`src/rtl/cg_phase_sequencer.sv`:
```
// rtl/cg_phase_sequencer.sv - CG iteration phase FSM driving memory addresses and write enables
module cg_phase_sequencer #(
  parameter int NO_OF_UNITS = 8,
  parameter int N_EQUATIONS = 19,
  parameter int N_CLUSTERS  = 40,
  parameter int ADDR_W      = 20,
  parameter int MAX_ITER    = 20,
  parameter int ITER_W      = 11
) (
  input  logic              clk,
  input  logic              reset,
  input  logic              start,
  input  logic              stall,
  input  logic              res_valid,
  input  logic              converged,
  output logic [2:0]        phase,
  output logic              rd_valid,
  output logic [ADDR_W-1:0] a_rd_addr,
  output logic [ADDR_W-1:0] p_rd_addr,
  output logic [ADDR_W-1:0] ap_rd_addr,
  output logic [ADDR_W-1:0] x_rd_addr,
  output logic [ADDR_W-1:0] r_rd_addr,
  output logic              ap_we,
  output logic [ADDR_W-1:0] ap_wr_addr,
  output logic              x_we,
  output logic [ADDR_W-1:0] x_wr_addr,
  output logic              r_we,
  output logic [ADDR_W-1:0] r_wr_addr,
  output logic              p_we,
  output logic [ADDR_W-1:0] p_wr_addr,
  output logic [ITER_W-1:0] iter_count,
  output logic              busy,
  output logic              done,
  output logic              halt_reason,
  output logic              err_res
);

  localparam int LINES = (N_EQUATIONS + NO_OF_UNITS - 1) / NO_OF_UNITS;
  localparam int MAXB  = (N_CLUSTERS > LINES) ? N_CLUSTERS : LINES;
  localparam int CW    = $clog2(MAXB + 1);

  localparam logic [2:0] S_IDLE  = 3'd0;
  localparam logic [2:0] S_MXV   = 3'd1;
  localparam logic [2:0] S_PAP   = 3'd2;
  localparam logic [2:0] S_XR    = 3'd3;
  localparam logic [2:0] S_RR    = 3'd4;
  localparam logic [2:0] S_UPD_P = 3'd5;
  localparam logic [2:0] S_DONE  = 3'd6;

  logic [2:0]        r_phase;
  logic [CW-1:0]     r_ic, r_rc, r_pl;
  logic [ITER_W-1:0] r_iter;
  logic              r_halt, r_err, r_conv;

  logic [CW-1:0]     w_beats, w_res;
  logic              w_active, w_issue, w_res_ok, w_last_res, w_exit, w_conv;
  logic [ITER_W-1:0] w_iter_inc;

  always_comb begin
    w_beats = CW'(LINES);
    w_res   = CW'(LINES);
    if (r_phase == S_MXV) w_beats = CW'(N_CLUSTERS);
    if (r_phase == S_PAP || r_phase == S_RR) w_res = CW'(1);
  end

  assign w_active   = (r_phase >= S_MXV) && (r_phase <= S_UPD_P);
  assign w_issue    = w_active && !reset && (r_ic < w_beats) && !stall;
  assign w_res_ok   = w_active && !reset && res_valid && (r_rc < w_res);
  assign w_last_res = w_res_ok && (r_rc == w_res - CW'(1));
  assign w_exit     = w_active && (r_ic == w_beats) && (w_last_res || (r_rc == w_res));
  // converged is only meaningful on the DOT_RR result beat; keep it if that beat came early
  assign w_conv     = w_last_res ? converged : r_conv;
  assign w_iter_inc = r_iter + ITER_W'(1);

  always_ff @(posedge clk) begin
    if (reset) begin
      r_phase <= S_IDLE;
      r_ic    <= '0;
      r_rc    <= '0;
      r_pl    <= '0;
      r_iter  <= '0;
      r_halt  <= 1'b0;
      r_err   <= 1'b0;
      r_conv  <= 1'b0;
    end else begin
      if (res_valid && (!w_active || (r_rc == w_res))) r_err <= 1'b1;
      if (!w_active) begin
        if (start) begin
          r_phase <= S_MXV;
          r_iter  <= '0;
          r_halt  <= 1'b0;
          r_ic    <= '0;
          r_rc    <= '0;
          r_pl    <= '0;
          r_conv  <= 1'b0;
        end
      end else if (w_exit) begin
        r_ic   <= '0;
        r_rc   <= '0;
        r_pl   <= '0;
        r_conv <= 1'b0;
        case (r_phase)
          S_MXV: r_phase <= S_PAP;
          S_PAP: r_phase <= S_XR;
          S_XR:  r_phase <= S_RR;
          S_RR: begin
            if (w_conv) begin
              r_phase <= S_DONE;
              r_halt  <= 1'b1;
            end else if (w_iter_inc == ITER_W'(MAX_ITER)) begin
              r_phase <= S_DONE;
              r_iter  <= w_iter_inc;
              r_halt  <= 1'b0;
            end else begin
              r_phase <= S_UPD_P;
            end
          end
          default: begin
            r_phase <= S_MXV;
            r_iter  <= w_iter_inc;
          end
        endcase
      end else begin
        if (w_issue) begin
          r_ic <= r_ic + CW'(1);
          r_pl <= (r_pl == CW'(LINES - 1)) ? '0 : r_pl + CW'(1);
        end
        if (w_res_ok) begin
          r_rc <= r_rc + CW'(1);
          if (r_phase == S_RR) r_conv <= converged;
        end
      end
    end
  end

  always_comb begin
    phase       = r_phase;
    busy        = w_active;
    done        = (r_phase == S_DONE);
    halt_reason = r_halt;
    err_res     = r_err;
    iter_count  = r_iter;
    rd_valid    = w_issue;
    a_rd_addr   = '0;
    p_rd_addr   = '0;
    ap_rd_addr  = '0;
    x_rd_addr   = '0;
    r_rd_addr   = '0;
    ap_we       = 1'b0;
    ap_wr_addr  = '0;
    x_we        = 1'b0;
    x_wr_addr   = '0;
    r_we        = 1'b0;
    r_wr_addr   = '0;
    p_we        = 1'b0;
    p_wr_addr   = '0;
    case (r_phase)
      S_MXV: begin
        a_rd_addr  = ADDR_W'(r_ic);
        p_rd_addr  = ADDR_W'(r_pl);
        ap_we      = w_res_ok;
        ap_wr_addr = ADDR_W'(r_rc);
      end
      S_PAP: begin
        p_rd_addr  = ADDR_W'(r_ic);
        ap_rd_addr = ADDR_W'(r_ic);
      end
      S_XR: begin
        x_rd_addr  = ADDR_W'(r_ic);
        r_rd_addr  = ADDR_W'(r_ic);
        p_rd_addr  = ADDR_W'(r_ic);
        ap_rd_addr = ADDR_W'(r_ic);
        x_we       = w_res_ok;
        r_we       = w_res_ok;
        x_wr_addr  = ADDR_W'(r_rc);
        r_wr_addr  = ADDR_W'(r_rc);
      end
      S_RR: r_rd_addr = ADDR_W'(r_ic);
      S_UPD_P: begin
        p_rd_addr = ADDR_W'(r_ic);
        r_rd_addr = ADDR_W'(r_ic);
        p_we      = w_res_ok;
        p_wr_addr = ADDR_W'(r_rc);
      end
      default: ;
    endcase
  end

endmodule

```
`config.mk`:
```
export PLATFORM = ihp-sg13g2
export DESIGN_NAME = cg_phase_sequencer
export DESIGN_NICKNAME = d
export VERILOG_FILES = /design/src/rtl/cg_phase_sequencer.sv
export SDC_FILE = /design/constraint.sdc
export NUM_CORES = 1
export LEC_CHECK = 0
export BUFFER_PORTS_ARGS = -buffer_cell sg13g2_buf_4
export CAP_MARGIN = 20
export CORE_AREA = 20 20 133 136
export DETAILED_ROUTE_END_ITERATION = 6
export DIE_AREA = 0 0 153 156
export GPL_ROUTABILITY_DRIVEN = 0
export PLACE_DENSITY = 0.82
export SKIP_LAST_GASP = 1
export SLEW_MARGIN = 15
export SYNTH_ARGS = -nofsm -noshare
export SYNTH_HDL_FRONTEND = slang
export SYNTH_SLANG_ARGS = --single-unit
export TNS_END_PERCENT = 50
```
`constraint.sdc`:
```
create_clock -name clk -period 2.4 [get_ports clk]
set_clock_uncertainty 0.2 [all_clocks]
set_input_delay 0.72 -clock clk [delete_from_list [all_inputs] [get_ports clk]]
set_output_delay 0.72 -clock clk [all_outputs]
set_load 0.02 [all_outputs]
```
==> impl_metrics.toml, run 1 <==
[status]
status = "complete, no violations"

[timing]
fin_crit_ps = 2318
rsz0062_at_grt = "yes"
drv_slew = 0
fin_crit_sh = 0.9660
tightestPinTransition_ps = 280.9
slew_headroom = 0.8880
setup_violations = 0
timing.final.ws_setup_ps = 81.55
finalHoldViolCount = 0
drv_fanout = 0
fmax_mhz = 431.3

[clock_tree]
cts_buffer_depth = 2
cts_buffers = 9
cts.sinks = 35
clk_latency_ps = 240
htreeDepth = 3
clk_pin_slew_ps = 40
cts_root_buffer = "buf_4"
cts_tree = "done"

[yosys]
ys_warn_count = 1
synthCells = 517
synth-seq-cells = 35
ys_types = 38
synth_xor_area_frac = 0.004896
syn-cell-area_sq_um = 5929
synth_comb_area_leader = "simple AND/OR/NAND/NOR gates"
synthSimpleGateAreaFrac = 0.3544
avgSynthCellArea_sq_um = 11.47
yosysSeqAreaShare = 0.2892
synth_compound_area_frac = 0.1236
synth_mux_area_frac = 0.009486

[place]
dp.cells = 643
dp_slack_ps = 44.67
dpl.hpwl_microns = 14140
io_buffers = 82

[grt]
grt_pass1_vias = 3448
overflow = 0
track_usage = 0.09362
grt_start_max_net_pins = 9
antenna_found_initial = 0
grt_pass1_wl_microns = 24750

[floorplanning]
start_util = 0.4795
coreArea_sq_um = 12370
nWellTaps = 0
die_w_microns = 153
rows = 29
die_height_microns = 156
dieArea_sq_um = 23870
ios = 209

[setup_path]
worst_setup_path_start_kind = "input port"
worstSetupPathType = "in -> out"
cp.required_ps = 1480
crit_fanout = 5
slowest_stage = "nor4_1"
path_cells = "buf_4, nand2_1, nor4_1, o21ai_1, buf_4, nor2_1, buf_4"
cp_common_cell = "buf_4"
critical-path-top-delay-family = "buffers and inverters"
cp-end-kind = "output port"
crit_buf_inv = 3
critPathArrivalTime_ps = 1400
slowest_delay_ps = 130

[route]
drt_iter0_markers = 173
avgViaCountPerCell = 5.326
vias = 3515
ant_nets = 0
routed_wl_microns = 16800
routedWlPerCell_microns = 25.46
drc_errors = 0
first_pass_iters = 4

[power]
total_power_uw = 1628
power_density_nw_per_um2 = 215.2
ir_worst_vdd_v = 0.002510
leakagePower_uw = 0.3418

[job]
max_cap_violations = 0

[layout]
final_cell_mix = "tielo, buf_4, nor2_1"
final_common_cell = "tielo"
layout.nets = 663
drive_above_1_share = 0.1652
final-instance-count-excl-fill = 660
final_util = 0.6116
diodes = 0
nFillCells = 671
area_growth_syn_to_layout_pct = 27.54

[min_path]
min-delay-path-class = "reg -> reg"
[cell usage after synthesis]
cell type,count,area (sq um)
or4_1,7,101.6
a221oi_1,1,14.52
nand3_1,25,226.8
nor3_1,18,163.3
buf_2,9,81.65
buf_8,2,47.17
or2_1,2,18.14
mux2_2,1,19.96
nand2b_2,1,14.52
and4_1,1,14.52
buf_4,3,43.55
buf_1,140,1016
nor2_2,2,21.77
a21oi_1,30,272.2
nand4_1,15,163.3
a22oi_1,8,86.79
and2_1,38,344.7
nor2_1,51,370.1
a21o_1,4,50.80
nand2b_1,3,27.22
nor3_2,2,32.66
tielo,1,7.258
and3_1,5,63.50
tiehi,1,7.258
inv_2,1,7.258
nand3b_1,4,50.80
nor2b_1,12,108.9
mux2_1,2,36.29
or4_2,1,16.33
o21ai_1,34,308.4
dfrbpq_1,35,1715
nand2_1,32,232.2
dlygate4sd2_1,1,14.52
xnor2_1,2,29.03
nor4_1,7,76.20
inv_1,13,70.76
nand2_2,1,10.89
nor4_2,2,43.55
[where the power goes]
part | total [uW] | internal, uW | switching [uW]
Sequential | 841 | 818 | 22.5
Combinational | 492 | 132 | 360
Clock | 295 | 144 | 151
[routing by layer]
layer | wire (microns) | share of wire | global-route usage | up-vias
Metal5 | 0 | 0 | 0 | -
Metal3 | 8103 | 0.48 | 0.1530 | 153
Metal4 | 704 | 0.042 | 0 | 0
Metal1 | - | - | - | 1756
Metal2 | 7994 | 0.48 | 0.2316 | 1606
[metrics by stage]
| stage | TNS (ps) | area (sq um) | hold WS [ps] |
|---|---|---|---|
| CTS | 0 | 7523 | 95.79 |
| global placement | 0 | 7365 | 79.66 |
| finish | 0 | 7562 | 90.85 |
| floorplan | 0 | 7083 | 75.09 |
| global route | -16.60 | 7562 | 114.0 |
| detailed placement | 0 | 7365 | 85.98 |
[sequential cells by signal, indices dropped and copies added, names as in the netlist]
name / count
r_ic: 6
iter_count: 11
phase: 3
err_res: 1
r_conv: 1
halt_reason: 1
r_pl: 6
r_rc: 6
[final timing paths]
path / start / endpoint / slack [ps] / depth (start not counted)
hold reg to reg: err_res / err_res / 90 / 2
setup reg to reg: phase[2] / iter_count[6] / 290 / 9
hold / removal: err_res / err_res / 90 / 2
setup / recovery: res_valid / r_we / 80 / 7
[worst min-delay path, delay by kind of cell, from the launching register on]
| kind | cells | cell delay (ps) |
|---|---|---|
| AND/OR/NAND/NOR | 1 | 30 |
| AO/OA/AOI/OAI | 1 | 40 |
| flip-flops | 1 | 180 |
[cell type report]
cell class,count,area (sq um),share of cell area
multi-input cells,311,2927,0.3870
flip-flops and latches,35,1716,0.2270
repair buffers,125,1515,0.2003
tie cells,161,1168,0.1545
clock buffers,9,130.6,0.01727
inverters,14,78.02,0.01032
clock inverters,5,27.22,0.003599
[kinds of logic (layout without fill, tap and decap cells)]
logic type	Yosys count	after routing
DFF	35	35
buffers and inverters	169	153
xor gates and xnor gates	2	2
and+or+nand+nor	229	229
AOI/OAI and AO/OA	77	77
muxes	3	3
other	2	161
[timing repair]
action / 4_1_cts / 5_1_grt
gates resized for setup: 0 / 3
endpoints found under the setup margin: 0 / 21
hold endpoints to repair: 0 / 0
hold buffers: 0 / 0
setup buffers: 0 / 3
No activity file was read; power rests on OpenSTA's default activity.
==> run 2: changes to the inputs <==
--- a/config.mk
+++ b/config.mk
@@ -11,7 +11,7 @@
 export DETAILED_ROUTE_END_ITERATION = 6
 export DIE_AREA = 0 0 153 156
 export GPL_ROUTABILITY_DRIVEN = 0
-export PLACE_DENSITY = 0.82
+export PLACE_DENSITY_LB_ADDON = 0.25
 export SKIP_LAST_GASP = 1
 export SLEW_MARGIN = 15
 export SYNTH_ARGS = -nofsm -noshare
==> run 2 against run 1 <==
Against the previous run: clock power down 1%; worst hold slack improved by 1.6 ps; sequential cell count stayed put; non-clock buffer count decreased by 7; largest power group unchanged; critical path depth unchanged; maximum frequency down 0.28%; sequential share of layout area increased by 0.16 points; die area stayed put.
==> impl_metrics.toml, run 2 (synthesis results as in run 1) <==
[status]
status = "complete, no violations"

[floorplanning]
start_util = 0.4795
rows = 29
dieArea_sq_um = 23870
ios = 209
die_w_microns = 153
coreArea_sq_um = 12370
nWellTaps = 0
die_height_microns = 156

[clock_tree]
clk_latency_ps = 220
cts_tree = "done"
cts_buffer_depth = 2
cts.sinks = 35
htreeDepth = 3
cts_buffers = 9
cts_hold_buf = 0
cts_root_buffer = "buf_4"
clk_pin_slew_ps = 40

[route]
drc_errors = 0
avgViaCountPerCell = 5.184
routedWlPerCell_microns = 25.27
drt_iter0_markers = 156
first_pass_iters = 4
routed_wl_microns = 16500
vias = 3385
ant_nets = 0

[layout]
area_growth_syn_to_layout_pct = 26.93
final_cell_mix = "tielo, buf_4, nor2_1"
drive_above_1_share = 0.1715
largest_reg_flops = 11
final_common_cell = "tielo"
diodes = 0
layout.nets = 656
final-instance-count-excl-fill = 653

[timing]
finalHoldViolCount = 0
fin_crit_sh = 0.9687
rsz0062_at_grt = "no"
setup_violations = 0
drv_fanout = 0
drv_slew = 0
fmax_mhz = 430.1
fin_crit_ps = 2325
setup-tns-final_ps = 0
tightestPinTransition_ps = 406.7
slew_headroom = 0.8378

[power]
p_int_uw = 1091
comb_power_share = 0.300
ir_worst_vdd_v = 0.002274
leakagePower_uw = 0.3408
switchingPower_uw = 524.4
power_frac_seq = 0.520
power_density_nw_per_um2 = 214.7
pwr-share-clk = 0.180
switching_share = 0.3245

[place]
dpl.hpwl_microns = 14040
io_buffers = 82
dp.cells = 638

[min_path]
min_from = "err_res"
min_path_cells = 2
worstHoldEndpoint = "err_res"
min-delay-path-class = "reg -> reg"

[setup_path]
crit_fanout = 5
rr_worst_depth = 10
cp.required_ps = 1480
worst_setup_path_start_kind = "input port"
reg2reg_to = "r_ic[2]"
cp-end-kind = "output port"
slowest_stage = "buf_4"
path_cells = "buf_4, nand2_1, nor4_2, o21ai_1, buf_1, nor2_1, buf_4"
rrSetupSlack_ps = 320
worstSetupPathType = "in -> out"
rr_startpoint = "phase[1]"
critPathArrivalTime_ps = 1400
cp_common_cell = "buf_4"
slowest_delay_ps = 130

[job]
max_cap_violations = 0

[grt]
grt_start_max_net_pins = 9
overflow = 0
antenna_found_initial = 0
track_usage = 0.09103
grt_pass1_wl_microns = 24450
grt_pass1_vias = 3473
==> run 2: changes by cell type in the layout (fill, tap and decap cells not counted), sizes merged <==
cell  before  now
buf      134  127
==> run 2: power by group through the flow <==
stage | Clock (uW) | Sequential (uW) | Combinational (uW)
detailed placement | 0 | 848 | 458
CTS | 301 | 838 | 459
global route | 322 | 843 | 528
global placement | 0 | 848 | 451
floorplan | 0 | 847 | 391
finish | 291 | 841 | 484
==> run 2: worst max-delay path by stage <==
stage                         start           end  slack (ps)  cells past startpoint
final                     res_valid         ap_we          80                      7
after global routing      res_valid         ap_we          10                      7
after CTS                  phase[1]  r_rd_addr[3]          20                      6
after detailed placement  res_valid         ap_we          70                      7
after global placement    res_valid         ap_we         100                      7
after floorplan               reset          x_we          50                      5
==> run 2: metrics by stage <==
step | cell area [sq um] | worst slack [ps] | total power [uW] | hold WS (ps) | util
global placement | 7327 | 96.98 | 1299 | 84.64 | 0.5925
floorplan | 7083 | 47.08 | 1238 | 75.09 | -
detailed placement | 7327 | 68.81 | 1306 | 89.02 | 0.5925
finish | 7526 | 75.00 | 1616 | 92.41 | 0.6087
CTS | 7484 | 17.57 | 1598 | 100.3 | 0.6053
global route | 7526 | 11.79 | 1692 | 110.9 | 0.6087
==> run 2: final cells by class <==
type / instances / area, sq um
timing repair buffer: 118 / 1457
tie: 161 / 1168
multi-input combinational: 311 / 2945
fill: 688 / 4839
clock inverter: 5 / 27.22
inverter: 14 / 78.02
clock buffer: 9 / 130.6
sequential: 35 / 1720
==> run 2: per-layer routing <==
metal   wire, microns  vias up  track usage
Metal1              -     1748            -
Metal2           7996     1551       0.2179
Metal3           8104       82       0.1541
Metal4            368        4            0
Metal5             30        -            0
==> run 2: timing repair <==
action                     4_1_cts  5_1_grt
setup endpoints to repair        0       27
setup buffers                    0        1
gates resized for setup          0        9
==> run 2: worst max-delay path: cells and delay by family <==
family	cells	cell delay [ps]
buffers and inverters	3	320
and+or+nand+nor	3	270
AOI/OAI and AO/OA	1	90
==> run 3: changes to the inputs <==
--- a/config.mk
+++ b/config.mk
@@ -11,7 +11,7 @@
 export DETAILED_ROUTE_END_ITERATION = 6
 export DIE_AREA = 0 0 153 156
 export GPL_ROUTABILITY_DRIVEN = 0
-export PLACE_DENSITY_LB_ADDON = 0.25
+export PLACE_DENSITY_LB_ADDON = 0.2
 export SKIP_LAST_GASP = 1
 export SLEW_MARGIN = 15
 export SYNTH_ARGS = -nofsm -noshare
==> run 3 against run 2 <==
Against the previous run: clock power decreased by 2%; worst setup slack got worse by 65 ps; largest power group unchanged; final cell count increased by 1.1%; sequential share of layout area down 0.25 points; first-iteration DRC count is 63% higher; combinational power barely moved; utilization increased by 0.47 points; via count increased by 1.7%; wire length shrank 0.73%; maximum frequency shrank 2.7%; count of clock-buffer cells in the layout did not move; die area stayed put.
==> impl_metrics.toml, run 3 (synthesis results as in run 1) <==
[place]
dpl.hpwl_microns = 13690
io_buffers = 82
dpl-instance-area_sq_um = 7347

[grt]
overflow = 0
grt_start_max_net_pins = 9
grt_pass1_vias = 3391
grt_pass1_wl_microns = 24070
track_usage = 0.09015
antenna_found_initial = 0

[floorplanning]
die_height_microns = 156
die_w_microns = 153
rows = 29
start_util = 0.4795
ios = 209
dieArea_sq_um = 23870
nWellTaps = 0
coreArea_sq_um = 12370

[setup_path]
crit_fanout = 5
cp.required_ps = 1480
rrSetupSlack_ps = 260
worstSetupPathType = "in -> out"
reg2reg_to = "iter_count[6]"
critPathArrivalTime_ps = 1470
rr_startpoint = "phase[1]"
rr_worst_depth = 11
worst_setup_path_start_kind = "input port"
crit_start = "res_valid"
cp-end-kind = "output port"
crit_path_end = "p_we"

[clock_tree]
cts_buffer_depth = 2
clk_pin_slew_ps = 40
cts.sinks = 35
cts_hold_buf = 0
htreeDepth = 3
cts_buffers = 9
clk_latency_ps = 230
cts_tree = "done"
cts_root_buffer = "buf_4"

[route]
routedWlPerCell_microns = 24.82
avgViaCountPerCell = 5.218
vias = 3444
drt_iter0_markers = 254
first_pass_iters = 4
routed_wl_microns = 16380
ant_nets = 0
drc_errors = 0

[min_path]
min-delay-path-class = "reg -> reg"
min_from = "err_res"
min_path_cells = 2

[timing]
fin_crit_sh = 0.9958
slew_headroom = 0.8545
tightestPinTransition_ps = 364.8
setup_violations = 0
drv_slew = 0
fin_crit_ps = 2390
finalHoldViolCount = 0
whs_ps = 86.58
setup-tns-final_ps = 0
drv_fanout = 0
fmax_mhz = 418.4
rsz0062_at_grt = "yes"

[layout]
final_common_cell = "tielo"
layout.nets = 663
area_growth_syn_to_layout_pct = 27.91
finish.instance_area_sq_um = 7584
drive_above_1_share = 0.1621
diodes = 0
nFillCells = 668
final_cell_mix = "tielo, buf_4, nor2_1"
largest_reg_flops = 11

[job]
max_cap_violations = 0

[status]
status = "complete, no violations"

[power]
leakagePower_uw = 0.3448
power_density_nw_per_um2 = 212.4
ir_worst_vdd_v = 0.003812
total_power_uw = 1611
## run 3: through the flow
| step | std cells | util | setup slack, ps |
|---|---|---|---|
| after floorplan | 676 | - | 47.08 |
| after global routing | 660 | 0.6134 | -71.91 |
| after global placement | 641 | 0.5941 | 83.98 |
| after CTS | 655 | 0.6069 | 19.65 |
| final | 660 | 0.6134 | 9.968 |
| after detailed placement | 641 | 0.5941 | 21.49 |
## run 3: how the worst min path moves through the flow
stage,endpoint,slack [ps]
floorplan,r_pl[5],80
global placement,err_res,80
detailed placement,err_res,80
CTS,err_res,90
global route,err_res,110
finish,err_res,90
## run 3: per-layer routing
layer   vias to the layer above  track usage  routed length [microns]
Metal1                     1752            -                        -
Metal2                     1572       0.2230                     7781
Metal3                      120       0.1473                     7883
Metal4                        0            0                      714
Metal5                        -            0                        0
## run 3: cell type report
type | count | area (sq um) | area share
tie cells | 161 | 1168 | 0.1541
flip-flops and latches | 35 | 1715 | 0.2261
repair buffers | 125 | 1520 | 0.2005
multi-input cells | 311 | 2945 | 0.3883
inverters | 14 | 78.02 | 0.01029
clock buffers | 9 | 130.6 | 0.01722
clock inverters | 5 | 27.22 | 0.003589
## run 3: where the power goes
group | switching [uW] | internal (uW)
registers | 22.0 | 818
logic | 354 | 131
clock network | 142 | 144
total | 518 | 1090
## run 3: what timing repair did
item	in CTS	in global routing
setup buffers	0	5
endpoints found under the setup margin	0	17
resized for setup	0	7
## run 3: critical path: stages
cell and delay [ps]:
buf_8 60, nand2_2 60, nor4_2 170, o21ai_1 180, buf_1 120, nor2_2 80
buf_8 90
